`config.mk`:
```
export PLATFORM = ihp-sg13g2
export DESIGN_NAME = output_argmax
export DESIGN_NICKNAME = d
export VERILOG_FILES = /design/src/rtl/bnn_pkg.sv /design/src/rtl/output_argmax.sv
export SDC_FILE = /design/constraint.sdc
export NUM_CORES = 1
export LEC_CHECK = 0
export ABC_AREA = 1
export BUFFER_PORTS_ARGS = -buffer_cell sg13g2_buf_2
export CELL_PAD_IN_SITES_DETAIL_PLACEMENT = 2
export CELL_PAD_IN_SITES_GLOBAL_PLACEMENT = 2
export CORE_AREA = 30 30 223 303
export DETAILED_ROUTE_END_ITERATION = 16
export DIE_AREA = 0 0 253 333
export PLACE_DENSITY_LB_ADDON = 0.1
export SLEW_MARGIN = 20
export SYNTH_ARGS = -nofsm -noshare
export SYNTH_HDL_FRONTEND = slang
export SYNTH_SLANG_ARGS = --single-unit
```
`constraint.sdc`:
```
create_clock -name clk -period 3.43 [get_ports clk]
set_clock_uncertainty 0.15 [all_clocks]
set_input_delay 0.1715 -clock clk [delete_from_list [all_inputs] [get_ports clk]]
set_output_delay 0.1715 -clock clk [all_outputs]
set_load 0.05 [all_outputs]
```
`src/rtl/bnn_pkg.sv`:
```
// Shared BNN pipeline types and default sizing.
// The argmax FSM state and the class/popcount widths shared with the output neuron.
package bnn_pkg;

  localparam int BNN_NUM_CLASSES = 10;
  localparam int BNN_THRESH_W    = 16;

  typedef enum logic [1:0] {
    IDLE = 2'd0,
    SCAN = 2'd1,
    DONE = 2'd2
  } argmax_state_t;

endpackage

```
`src/rtl/output_argmax.sv`:
```
// Sequential argmax over one captured popcount vector; lowest index wins ties.
// Latency: result valid NUM_CLASSES-1 cycles after accept, held until out_ready.
// Backpressure: none on input; vectors offered while busy are dropped and flagged in sticky overrun.
module output_argmax
  import bnn_pkg::*;
#(
  parameter int  NUM_CLASSES = BNN_NUM_CLASSES,
  parameter int  THRESH_W    = BNN_THRESH_W,
  localparam int CLS_W       = $clog2(NUM_CLASSES)
) (
  input  logic                            clk,
  input  logic                            rst,
  input  logic                            in_valid,
  output logic                            in_ready,
  input  logic [NUM_CLASSES*THRESH_W-1:0] in_popcount,
  output logic                            out_valid,
  input  logic                            out_ready,
  output logic [CLS_W-1:0]                out_class,
  output logic [THRESH_W-1:0]             out_max,
  output logic                            overrun
);

  localparam logic [CLS_W-1:0] LAST_IDX = CLS_W'(NUM_CLASSES - 1);

  argmax_state_t       state_q, state_d;
  logic [CLS_W-1:0]    idx_q, idx_d;
  logic [CLS_W-1:0]    best_idx_q, best_idx_d;
  logic [THRESH_W-1:0] best_val_q, best_val_d;
  logic [THRESH_W-1:0] vec_q [NUM_CLASSES];
  logic [THRESH_W-1:0] vec_d [NUM_CLASSES];
  logic                overrun_q, overrun_d;

  assign in_ready  = (state_q == IDLE);
  assign out_valid = (state_q == DONE);
  assign out_class = best_idx_q;
  assign out_max   = best_val_q;
  assign overrun   = overrun_q;

  always_comb begin
    state_d    = state_q;
    idx_d      = idx_q;
    best_idx_d = best_idx_q;
    best_val_d = best_val_q;
    vec_d      = vec_q;
    // Any offer outside IDLE is lost, including one coinciding with the DONE handshake.
    overrun_d  = overrun_q | (in_valid & ~in_ready);

    unique case (state_q)
      IDLE: begin
        if (in_valid) begin
          for (int i = 0; i < NUM_CLASSES; i++) begin
            vec_d[i] = in_popcount[i*THRESH_W +: THRESH_W];
          end
          best_val_d = in_popcount[THRESH_W-1:0];
          best_idx_d = '0;
          idx_d      = CLS_W'(1);
          state_d    = SCAN;
        end
      end
      SCAN: begin
        if (vec_q[idx_q] > best_val_q) begin
          best_val_d = vec_q[idx_q];
          best_idx_d = idx_q;
        end
        if (idx_q == LAST_IDX) begin
          state_d = DONE;
        end else begin
          idx_d = idx_q + 1'b1;
        end
      end
      DONE: begin
        if (out_ready) begin
          state_d = IDLE;
        end
      end
      default: state_d = IDLE;
    endcase
  end

  always_ff @(posedge clk or posedge rst) begin
    if (rst) begin
      state_q    <= IDLE;
      idx_q      <= '0;
      best_idx_q <= '0;
      best_val_q <= '0;
      overrun_q  <= 1'b0;
      for (int i = 0; i < NUM_CLASSES; i++) begin
        vec_q[i] <= '0;
      end
    end else begin
      state_q    <= state_d;
      idx_q      <= idx_d;
      best_idx_q <= best_idx_d;
      best_val_q <= best_val_d;
      overrun_q  <= overrun_d;
      vec_q      <= vec_d;
    end
  end

endmodule
```
==> impl_metrics.csv, run 1 <==
group,metric,value,unit
pwr,seqPwrFrac,45.6,%
worst_setup_path,crit_path_start_kind,"flop",
timing,max_freq,0.355,GHz
yosys,synth.ff_latch_count,187,
worst_setup_path,cp_num_buf_inv,6,
pwr,p_int,7170,uW
clock_network,clk_pin_slew,0.03,ns
worst_setup_path,cp_cell_sequence,"buf_1 -> buf_1 -> buf_1 -> buf_1 -> buf_1 -> nand2_1 -> o21ai_1 -> nand2_1 -> nand2_1 -> nor2_1 -> nor2_1 -> nand2b_1 -> nor3_2 -> nand2_1 -> nand2_2 -> nand2_2 -> nand2_2 -> buf_1 -> nand2_2 -> nand2_2",
route,wl_per_cell,35.8,um
floorplan,rows,72,
clock_network,cts_tree,"done",
worst_setup_path,worstPathArrival,2.93,ns
yosys,synth_area_leaders,"dfrbpq_1 52%, mux2_1 8.7%, a21oi_1 6.2%",
cells_and_area,final_area,0.0233,mm2
yosys,synthDistinctLibCells,27,
timing,tns,0,ns
clock_network,htreeDepth,5,
yosys,synthTopCellsByCount,"187 x dfrbpq_1, 148 x nand2_1, 119 x a21oi_1, 92 x inv_1, 88 x nor2_1",
cells_and_area,n_antenna_cell,0,
worst_setup_path,cp_max_fo,8,
worst_setup_path,crit_start,"idx_q[0]$_DFFE_PP0P_",
floorplan,die_h,333,um
yosys,synth-seq-area-share,52.5,%
timing,worst_slew_pin_slew,0.350,ns
route,ant_nets,0,
worst_setup_path,slowest_delay,0.25,ns
hold_path,hp-class,"flop to flop",
timing,relSlewSlack,86.0,%
clock_network,cts-resized-gates,0,
floorplan,taps,0,
route,route.metal3.wl,21500,um
worst_setup_path,timing_worst_setup_path_type,"flop to flop",
clock_network,clock_latency,0.38,ns
cells_and_area,regArea,0.00916,mm2
grt,grt_first_pass_wirelength,78700,um
pwr,peakVddDrop,6.60,mV
run_status,status,"finished with violations",
clock_network,cts_made_buffers,49,
pwr,switchingPower,3290,uW
cells_and_area,fin_nets,1668,
grt,overflow,0,
timing,period_minus_slack,2.82,ns
cells_and_area,syn2layout_area_growth,33.6,%
timing,finalCritPeriodShare,82.2,%
yosys,synth-main-ff-cell,"dfrbpq_1",
route,drc,0,
worst_setup_path,cp_top_family,"simple AND/OR/NAND/NOR gates",
yosys,synth.most_common_cell,"dfrbpq_1",
placed_design,place_congestion,0.520,
yosys,yosys_warnings,1,
route,drt_iter0_drc,357,
timing,maxSlewViolCount,0,
grt,grt_pass1_vias,9917,
worst_setup_path,critical_path_required,3.54,ns
floorplan,die_area,0.0842,mm2
worst_setup_path,cp-end-kind,"flop",
timing,rsz0062_at_grt,"false",
clock_network,cts.path.max_buffers,3,
hold_path,min_from,"overrun$_DFF_PP0_",
cells_and_area,stdcell_count,1507,
pwr,p_leak,1.97,uW
flow_run,drv_cap,0,
clock_network,clockRootBuffer,"buf_8",
timing,drv_fanout,1,
pwr,comb_power_share,34.3,%
timing,hold_viol,0,
placed_design,port_buffers,186,
floorplan,ios,187,
route,drtPass1Iterations,4,
cells_and_area,layout-drive-gt1-share,20.2,%
clock_network,cts_sinks,187,
placed_design,dpl-instance-area,0.0191,mm2
route,metal4_wirelength,1110,um
pwr,swShare,31.4,%
yosys,synth_fp_nets,1215,
route,drt_wl_total,53900,um
placed_design,dp_hpwl,42500,um
yosys,yosysTopAreaCell,"dfrbpq_1",
worst_setup_path,timing.rr.start,"idx_q[0]$_DFFE_PP0P_",
worst_setup_path,critical_path.most_common_cell,"buf_1",
placed_design,dpl.cell_count,1290,
grt,groute.usage.overall,8.45,%
route,via_count,8736,
timing,finalSetupViolations,0,
grt,antenna_found_initial,0,
route,drt-metal2-wl,31300,um
run_status,violations,"max-fanout violations",
pwr,power_density,449,mW/mm2
floorplan,initial_core_util,33.3,%
floorplan,die_w,253,um
yosys,yosysTopAreaCellShare,52.5,%
route,avgViaCountPerCell,5.80,
yosys,syn-cell-area,0.0175,mm2
pwr,p_clk_share,20.1,%
floorplan,core,0.0524,mm2
yosys,syn-instance-count,1051,
grt,grt_max_degree,17,
cells_and_area,num-fill-cells,3348,
cells_and_area,multi_input_area,0.00686,mm2
yosys,synth_area_per_cell,16.6,um2
worst_setup_path,critical_path.slowest_cell,"buf_1",
-- sequential cells by signal, summed over array words and instances, names as in the netlist --
register / cells
idx_q: 4
out_class: 4
out_max: 16
overrun: 1
state_q: 2
vec_q: 160
-- through the flow --
step	setup slack [ns]	hold slack [ns]	util, %	total power (uW)
finish	0.611	0.135	44.5	10500
floorplan	1.29	0.116	-	7260
CTS	0.594	0.141	44.5	10500
global placement	0.695	0.126	36.5	8240
global route	0.309	0.140	44.5	11100
detailed placement	0.617	0.130	36.5	8300
-- placed cells by master (no fill, tap or decap), types with 2 or more instances in the layout --
| cell type | count |
|---|---|
| buf_2 | 189 |
| dfrbpq_1 | 187 |
| dlygate4sd3_1 | 163 |
| nand2_1 | 148 |
| a21oi_1 | 119 |
| buf_1 | 115 |
| inv_1 | 96 |
| nor2_1 | 88 |
| nand3_1 | 87 |
| mux2_1 | 84 |
| o21ai_1 | 61 |
| nand2_2 | 49 |
| buf_8 | 33 |
| nand2b_1 | 21 |
| nor2b_1 | 16 |
| buf_16 | 16 |
| nor2_2 | 7 |
| a22oi_1 | 7 |
| nor3_1 | 5 |
| inv_2 | 3 |
| inv_4 | 3 |
| nand2b_2 | 3 |
| nor3_2 | 2 |
| and2_1 | 2 |
-- path summary, 6_finish.rpt --
| check | slack (ns) | endpoint | cells after the start |
|---|---|---|---|
| hold / removal | 0.14 | overrun$_DFF_PP0_ | 1 |
| max in group asynchronous | 1.80 | vec_q[34]$_DFFE_PP0P_ | 7 |
| setup reg to reg | 0.61 | out_max[11]$_DFFE_PP0P_ | 20 |
| hold reg to reg | 0.14 | overrun$_DFF_PP0_ | 1 |
| min in group asynchronous | 0.31 | vec_q[146]$_DFFE_PP0P_ | 3 |
| setup / recovery | 0.61 | out_max[11]$_DFFE_PP0P_ | 20 |
-- layer usage --
metal	GRT usage, %	share of wire (%)	up-vias
Metal3	12.0	40	84
Metal4	0.152	2.1	0
Metal5	0	0	-
Metal2	22.8	58	4135
Metal1	-	-	4517
-- logic make-up after synthesis --
kind of cell,Yosys count,synth area share (%)
compound gates,187,9.79
xor+xnor,1,0.0832
buf+inv,162,8.20
flops,187,52.5
mux,84,8.73
simple gates,430,20.7
-- cell type report --
class / instances / share of cell area [%]
clock inverters: 5 / 0.117
repair buffers: 467 / 22.4
clock buffers: 49 / 6.45
inverters: 97 / 2.36
flip-flops and latches: 187 / 39.3
multi-input cells: 702 / 29.4
-- timing repair --
item | CTS | global route
setup buffers | 0 | 0
hold buffers | 163 | 0
hold endpoints to repair | 180 | 0
-- power by group through the flow --
stage | logic [uW] | clock network (uW) | registers, uW
after detailed placement | 3490 | 0 | 4810
after global placement | 3430 | 0 | 4800
after global routing | 4010 | 2220 | 4860
after floorplan | 2470 | 0 | 4790
final | 3580 | 2100 | 4770
after CTS | 3630 | 2130 | 4790
No activity file was read; power rests on OpenSTA's default activity.
==> inputs of run 2 (changes only) <==
==> constraint.sdc (replaced) <==
create_clock -name clk -period 2.34 [get_ports clk]
set_clock_uncertainty 0.15 [all_clocks]
set_input_delay 0.117 -clock clk [delete_from_list [all_inputs] [get_ports clk]]
set_output_delay 0.117 -clock clk [all_outputs]
set_load 0.05 [all_outputs]
==> run 2 against run 1 <==
The run still ends with max-fanout violations unresolved. Clock power is 47% higher. Maximum frequency is 28% higher. Sequential share of layout area is 1.8 points lower. Utilization is 2.2 points higher. Largest cell class unchanged. Highest routed layer unchanged.
==> impl_metrics.csv, run 2 (synthesized netlist as in run 1, its figures left out) <==
group,metric,value,unit
timing,hold_viol,0,
grt,antenna_found_initial,0,
pwr,peakVddDrop,18.1,mV
run_status,status,"finished with violations",
cells_and_area,num-fill-cells,3298,
placed_design,dpl-instance-area,0.0199,mm2
timing,finalCritPeriodShare,93.9,%
hold_path,hp-class,"flop to flop",
clock_network,cts_tree,"done",
grt,grt_max_degree,17,
route,drt_wl_total,55200,um
pwr,p_leak,1.92,uW
worst_setup_path,timing_worst_setup_path_type,"flop to flop",
grt,use_metal4,0,%
placed_design,place_congestion,0.525,
grt,grt_use_metal3,12.0,%
placed_design,pre_cts_ws,-0.0905,ns
cells_and_area,n_antenna_cell,0,
cells_and_area,syn2layout_area_growth,40.1,%
floorplan,die_w,253,um
worst_setup_path,cp_max_fo,8,
worst_setup_path,crit_path_start_kind,"flop",
cells_and_area,final_area,0.0245,mm2
pwr,swShare,31.0,%
timing,maxSlewViolCount,0,
route,drtPass1Iterations,4,
pwr,seqPwrFrac,42.7,%
cells_and_area,stdcell_count,1576,
grt,grt_pass1_vias,9994,
pwr,p_clk_share,18.9,%
floorplan,rows,72,
timing,max_freq,0.455,GHz
run_status,violations,"max-fanout violations",
timing,period_minus_slack,2.20,ns
route,wl_per_cell,35.0,um
cells_and_area,fin_nets,1737,
timing,relSlewSlack,87.4,%
flow_run,drv_cap,0,
worst_setup_path,critical_path.slowest_cell,"o21ai_1",
clock_network,clockRootBuffer,"buf_8",
worst_setup_path,critical_path.most_common_cell,"nand2_2",
pwr,switchingPower,5070,uW
pwr,power_density,668,mW/mm2
cells_and_area,layout_common_cells,"209 x buf_2, 185 x dfrbpq_1, 163 x dlygate4sd3_1, 132 x nand2_1, 129 x buf_1",
cells_and_area,fin_util,46.7,%
clock_network,htreeDepth,5,
clock_network,clock_latency,0.38,ns
timing,rsz0062_at_grt,"true",
floorplan,die_h,333,um
worst_setup_path,worstPathArrival,2.31,ns
placed_design,dp_hpwl,42700,um
cells_and_area,mostFrequentLayoutCell,"buf_2",
pwr,comb_power_share,38.4,%
cells_and_area,largest_reg_flops,160,
worst_setup_path,critical_path_required,2.46,ns
floorplan,core,0.0524,mm2
floorplan,taps,0,
route,drc,0,
timing,timing.final.ws_setup,0.143,ns
grt,overflow,0,
floorplan,die_area,0.0842,mm2
worst_setup_path,cp-end-kind,"flop",
cells_and_area,top_register,"vec_q",
route,drt_iter0_drc,346,
grt,grt_most_used_layer,"Metal2",
route,ant_nets,0,
clock_network,cts_made_buffers,49,
worst_setup_path,cp_cell_sequence,"buf_2 -> buf_4 -> buf_8 -> buf_2 -> o21ai_1 -> nand2_2 -> nand3_1 -> nand2_1 -> nor2_2 -> nand2_2 -> nand2b_2 -> nor2_2 -> nor2_2 -> nand2_2 -> nand2_2 -> buf_8 -> buf_8 -> nand2_2 -> nand2_2",
placed_design,dpl.cell_count,1347,
route,via_count,8991,
clock_network,clk_pin_slew,0.03,ns
timing,worst_slew_pin_slew,0.316,ns
worst_setup_path,slowest_delay,0.24,ns
placed_design,port_buffers,186,
pwr,p_int,11300,uW
grt,groute.usage.overall,8.52,%
clock_network,cts.path.max_buffers,3,
timing,drv_fanout,1,
clock_network,cts_sinks,187,
floorplan,ios,187,
grt,grt_first_pass_wirelength,79500,um
cells_and_area,layout-drive-gt1-share,24.3,%
route,avgViaCountPerCell,5.70,
timing,finalSetupViolations,0,
floorplan,initial_core_util,33.3,%
grt,grtUsagemetal2,23.3,%
## run 2: changes by cell type in the layout (fill, tap and decap cells not counted), sizes merged
cell and change:
buf +69
## run 2: worst max-delay path: cells and delay by family, from the launching register on
kind,cells,cell delay (ns)
simple gates,12,0.92
flops,1,0.19
buf+inv,6,0.58
compound gates,1,0.24
## run 2: power groups by stage
stage / Combinational, uW / Clock (uW) / Sequential, uW
after floorplan: 3620 / 0 / 7020
after global placement: 5560 / 0 / 7010
after detailed placement: 5660 / 0 / 7020
after CTS: 5900 / 3100 / 7000
after global routing: 6910 / 3240 / 7100
final: 6280 / 3090 / 6970
## run 2: per-layer routing
layer / wire length, um / vias to the layer above
Metal4: 222 / 0
Metal3: 21700 / 54
Metal5: 0 / -
Metal1: - / 4638
Metal2: 33300 / 4299
## run 2: worst paths after layout
path	startpoint	to	slack [ns]	depth (start not counted)
setup reg to reg	idx_q[0]$_DFFE_PP0P_	out_max[3]$_DFFE_PP0P_	0.14	19
hold / removal	overrun$_DFF_PP0_	overrun$_DFF_PP0_	0.13	1
hold reg to reg	overrun$_DFF_PP0_	overrun$_DFF_PP0_	0.13	1
max in group asynchronous	rst	vec_q[104]$_DFFE_PP0P_	1.10	6
setup / recovery	idx_q[0]$_DFFE_PP0P_	out_max[3]$_DFFE_PP0P_	0.14	19
min in group asynchronous	rst	vec_q[47]$_DFFE_PP0P_	0.38	4
## run 2: repair_timing
action / in CTS / in global routing
setup buffers: 2 / 11
hold buffers: 163 / 0
endpoints found under the setup margin: 20 / 20
gates resized for setup: 4 / 43
hold endpoints to repair: 181 / 0
pin swaps: 0 / 18
## run 2: area by class of cell
cell class | instances | area, um2 | area share (%)
clock buffers | 49 | 1500 | 6.15
clock inverters | 5 | 27.2 | 0.111
inverters | 97 | 550 | 2.25
multi-input cells | 702 | 6940 | 28.4
flip-flops and latches | 187 | 9160 | 37.5
repair buffers | 536 | 6270 | 25.6
## run 2: per-stage QoR
stage / hold WS, ns / TNS [ns] / power (uW)
3_3_place_gp: 0.124 / -1.21 / 12600
5_1_grt: 0.0973 / -0.416 / 17200
6_report: 0.131 / 0 / 16300
3_5_place_dp: 0.125 / -1.47 / 12700
4_1_cts: 0.0807 / 0 / 16000
2_1_floorplan: 0.0755 / 0 / 10600
==> inputs of run 3 (changes only) <==
--- a/config.mk
+++ b/config.mk
@@ -7,11 +7,11 @@
 export LEC_CHECK = 0
 export ABC_AREA = 1
 export BUFFER_PORTS_ARGS = -buffer_cell sg13g2_buf_2
-export CELL_PAD_IN_SITES_DETAIL_PLACEMENT = 2
-export CELL_PAD_IN_SITES_GLOBAL_PLACEMENT = 2
-export CORE_AREA = 30 30 223 303
+export CELL_PAD_IN_SITES_DETAIL_PLACEMENT = 0
+export CELL_PAD_IN_SITES_GLOBAL_PLACEMENT = 1
+export CORE_AREA = 30 30 206 279
 export DETAILED_ROUTE_END_ITERATION = 16
-export DIE_AREA = 0 0 253 333
+export DIE_AREA = 0 0 236 309
 export PLACE_DENSITY_LB_ADDON = 0.1
 export SLEW_MARGIN = 20
 export SYNTH_ARGS = -nofsm -noshare
==> run 3 against run 2 <==
The run still ends with max-fanout violations unresolved. Worst setup slack got worse by 0.0037 ns. Routed wire length is 13% lower. Sequential cell count did not move. Sequential power barely moved. Utilization increased by 8.5 points. Cell count is 2.3% lower. Non-clock buffer count fell by 37.
==> impl_metrics.csv, run 3 (synthesized netlist as in run 1, its figures left out) <==
group,metric,value,unit
worst_setup_path,timing_worst_setup_path_type,"flop to flop",
cells_and_area,syn2layout_area_growth,36.5,%
placed_design,dp_hpwl,38100,um
timing,maxSlewViolCount,0,
route,drtPass1Iterations,5,
clock_network,cts_sinks,187,
cells_and_area,largest_reg_flops,160,
grt,antenna_found_initial,0,
route,wl_per_cell,31.1,um
clock_network,htreeDepth,5,
timing,finalCritPeriodShare,94.0,%
worst_setup_path,slowest_delay,0.24,ns
pwr,seqPwrFrac,44.7,%
pwr,p_int,10900,uW
placed_design,place_congestion,0.522,
timing,drv_fanout,1,
grt,overflow,0,
floorplan,rows,65,
pwr,fin_total_pwr,15600,uW
clock_network,cts_made_buffers,49,
timing,finalSetupViolations,0,
clock_network,cts.path.max_buffers,3,
pwr,comb_power_share,35.7,%
floorplan,die_w,236,um
worst_setup_path,cp_max_fo,8,
floorplan,die_area,0.0729,mm2
worst_setup_path,worstPathArrival,2.31,ns
clock_network,clock_latency,0.38,ns
pwr,power_density,653,mW/mm2
placed_design,port_buffers,186,
pwr,swShare,30.3,%
cells_and_area,top_register,"vec_q",
timing,hold_viol,0,
pwr,p_leak,1.40,uW
timing,period_minus_slack,2.20,ns
worst_setup_path,cp_num_buf_inv,3,
worst_setup_path,critical_path.most_common_cell,"nand2_2",
cells_and_area,n_antenna_cell,0,
cells_and_area,fin_util,55.2,%
timing,max_freq,0.454,GHz
clock_network,clockRootBuffer,"buf_8",
run_status,status,"finished with violations",
worst_setup_path,crit_path_start_kind,"flop",
floorplan,die_h,309,um
floorplan,ios,187,
pwr,switchingPower,4710,uW
pwr,peakVddDrop,9.25,mV
worst_setup_path,critical_path.slowest_cell,"o21ai_1",
grt,grt_first_pass_wirelength,69800,um
timing,relSlewSlack,83.9,%
grt,groute.usage.overall,8.74,%
grt,grt_pass1_vias,9438,
route,via_count,8711,
worst_setup_path,cp_top_family,"simple AND/OR/NAND/NOR gates",
hold_path,hp-class,"input port to asynchronous set/reset pin",
cells_and_area,layout_common_cells,"208 x buf_2, 185 x dfrbpq_1, 162 x dlygate4sd3_1, 144 x nand2_1, 118 x a21oi_1",
route,drc,0,
cells_and_area,fin_nets,1700,
floorplan,initial_core_util,40.4,%
timing,tns,0,ns
run_status,violations,"max-fanout violations",
timing,worst_slew_pin_slew,0.404,ns
route,ant_nets,0,
route,avgViaCountPerCell,5.66,
worst_setup_path,cp-end-kind,"flop",
cells_and_area,mostFrequentLayoutCell,"buf_2",
cells_and_area,layout-drive-gt1-share,22.5,%
worst_setup_path,critical_path_required,2.45,ns
worst_setup_path,cp_cell_sequence,"buf_2 -> buf_1 -> o21ai_1 -> nand3_1 -> nand3_1 -> nand2_1 -> nand2_1 -> nand2_1 -> nand2b_1 -> nor2_2 -> nand2b_2 -> nor2_2 -> nor2_2 -> nand2_2 -> nand2_2 -> buf_8 -> nand2_2 -> nand2_2",
pwr,p_clk_share,19.6,%
floorplan,taps,0,
clock_network,cts_tree,"done",
grt,grt_max_degree,17,
route,drt_iter0_drc,505,
flow_run,drv_cap,0,
clock_network,clk_pin_slew,0.03,ns
floorplan,core,0.0432,mm2
route,drt_wl_total,47900,um
## run 3: layout make-up
| cell class | count | area, um2 |
|---|---|---|
| multi-input cells | 702 | 6890 |
| clock inverters | 5 | 27.2 |
| clock buffers | 49 | 1500 |
| flip-flops and latches | 187 | 9160 |
| fillers | 2380 | 19300 |
| inverters | 97 | 550 |
| repair buffers | 499 | 5690 |
## run 3: worst reg2reg max path: cells and delay by family (launching register included)
kind | cells | stage delay [ns]
buf+inv | 3 | 0.36
flops | 1 | 0.23
simple gates | 14 | 1.11
compound gates | 1 | 0.24
## run 3: worst paths after layout
check                                     start                        to  slack [ns]  cells past startpoint
max                        idx_q[0]$_DFFE_PP0P_  out_class[3]$_DFFE_PP0P_        0.14                     18
min                                         rst     vec_q[63]$_DFFE_PP0P_        0.03                      3
max reg2reg                idx_q[0]$_DFFE_PP0P_  out_class[3]$_DFFE_PP0P_        0.14                     18
min reg2reg                   overrun$_DFF_PP0_         overrun$_DFF_PP0_        0.14                      1
max in group asynchronous                   rst    vec_q[116]$_DFFE_PP0P_        1.42                      5
min in group clk               in_popcount[142]     vec_q[30]$_DFFE_PP0P_        0.13                      4
## run 3: repair_timing
item | in CTS | in global routing
hold endpoints to repair | 178 | 0
resized for setup | 3 | 22
setup endpoints to repair | 20 | 20
pin swaps | 1 | 8
hold buffers | 162 | 0
setup buffers | 2 | 7
## run 3: metrics by stage
stage / area, um2 / setup slack (ns) / instances / hold WS [ns]
after floorplan: 17500 / 0.252 / 1051 / 0.0755
after global placement: 19500 / -0.0357 / 1314 / 0.127
after detailed placement: 19500 / -0.0538 / 1314 / 0.129
after CTS: 23700 / 0.0258 / 1532 / 0.0348
after global routing: 23800 / -0.00672 / 1539 / 0.0355
final: 23800 / 0.139 / 1539 / 0.0344
## run 3: power groups by stage
stage	registers, uW	clock network [uW]	logic (uW)
2_1_floorplan	7020	0	3620
3_3_place_gp	7010	0	5160
3_5_place_dp	7000	0	5180
4_1_cts	6970	3080	5420
5_1_grt	7080	3210	6160
6_report	6960	3050	5560
## run 3: per-layer routing
metal   GRT usage, %  wire length (um)  share of wire, %
Metal2          22.6             26600                56
Metal5             0                35             0.073
Metal4             0               737               1.5
Metal3          13.3             20500                43
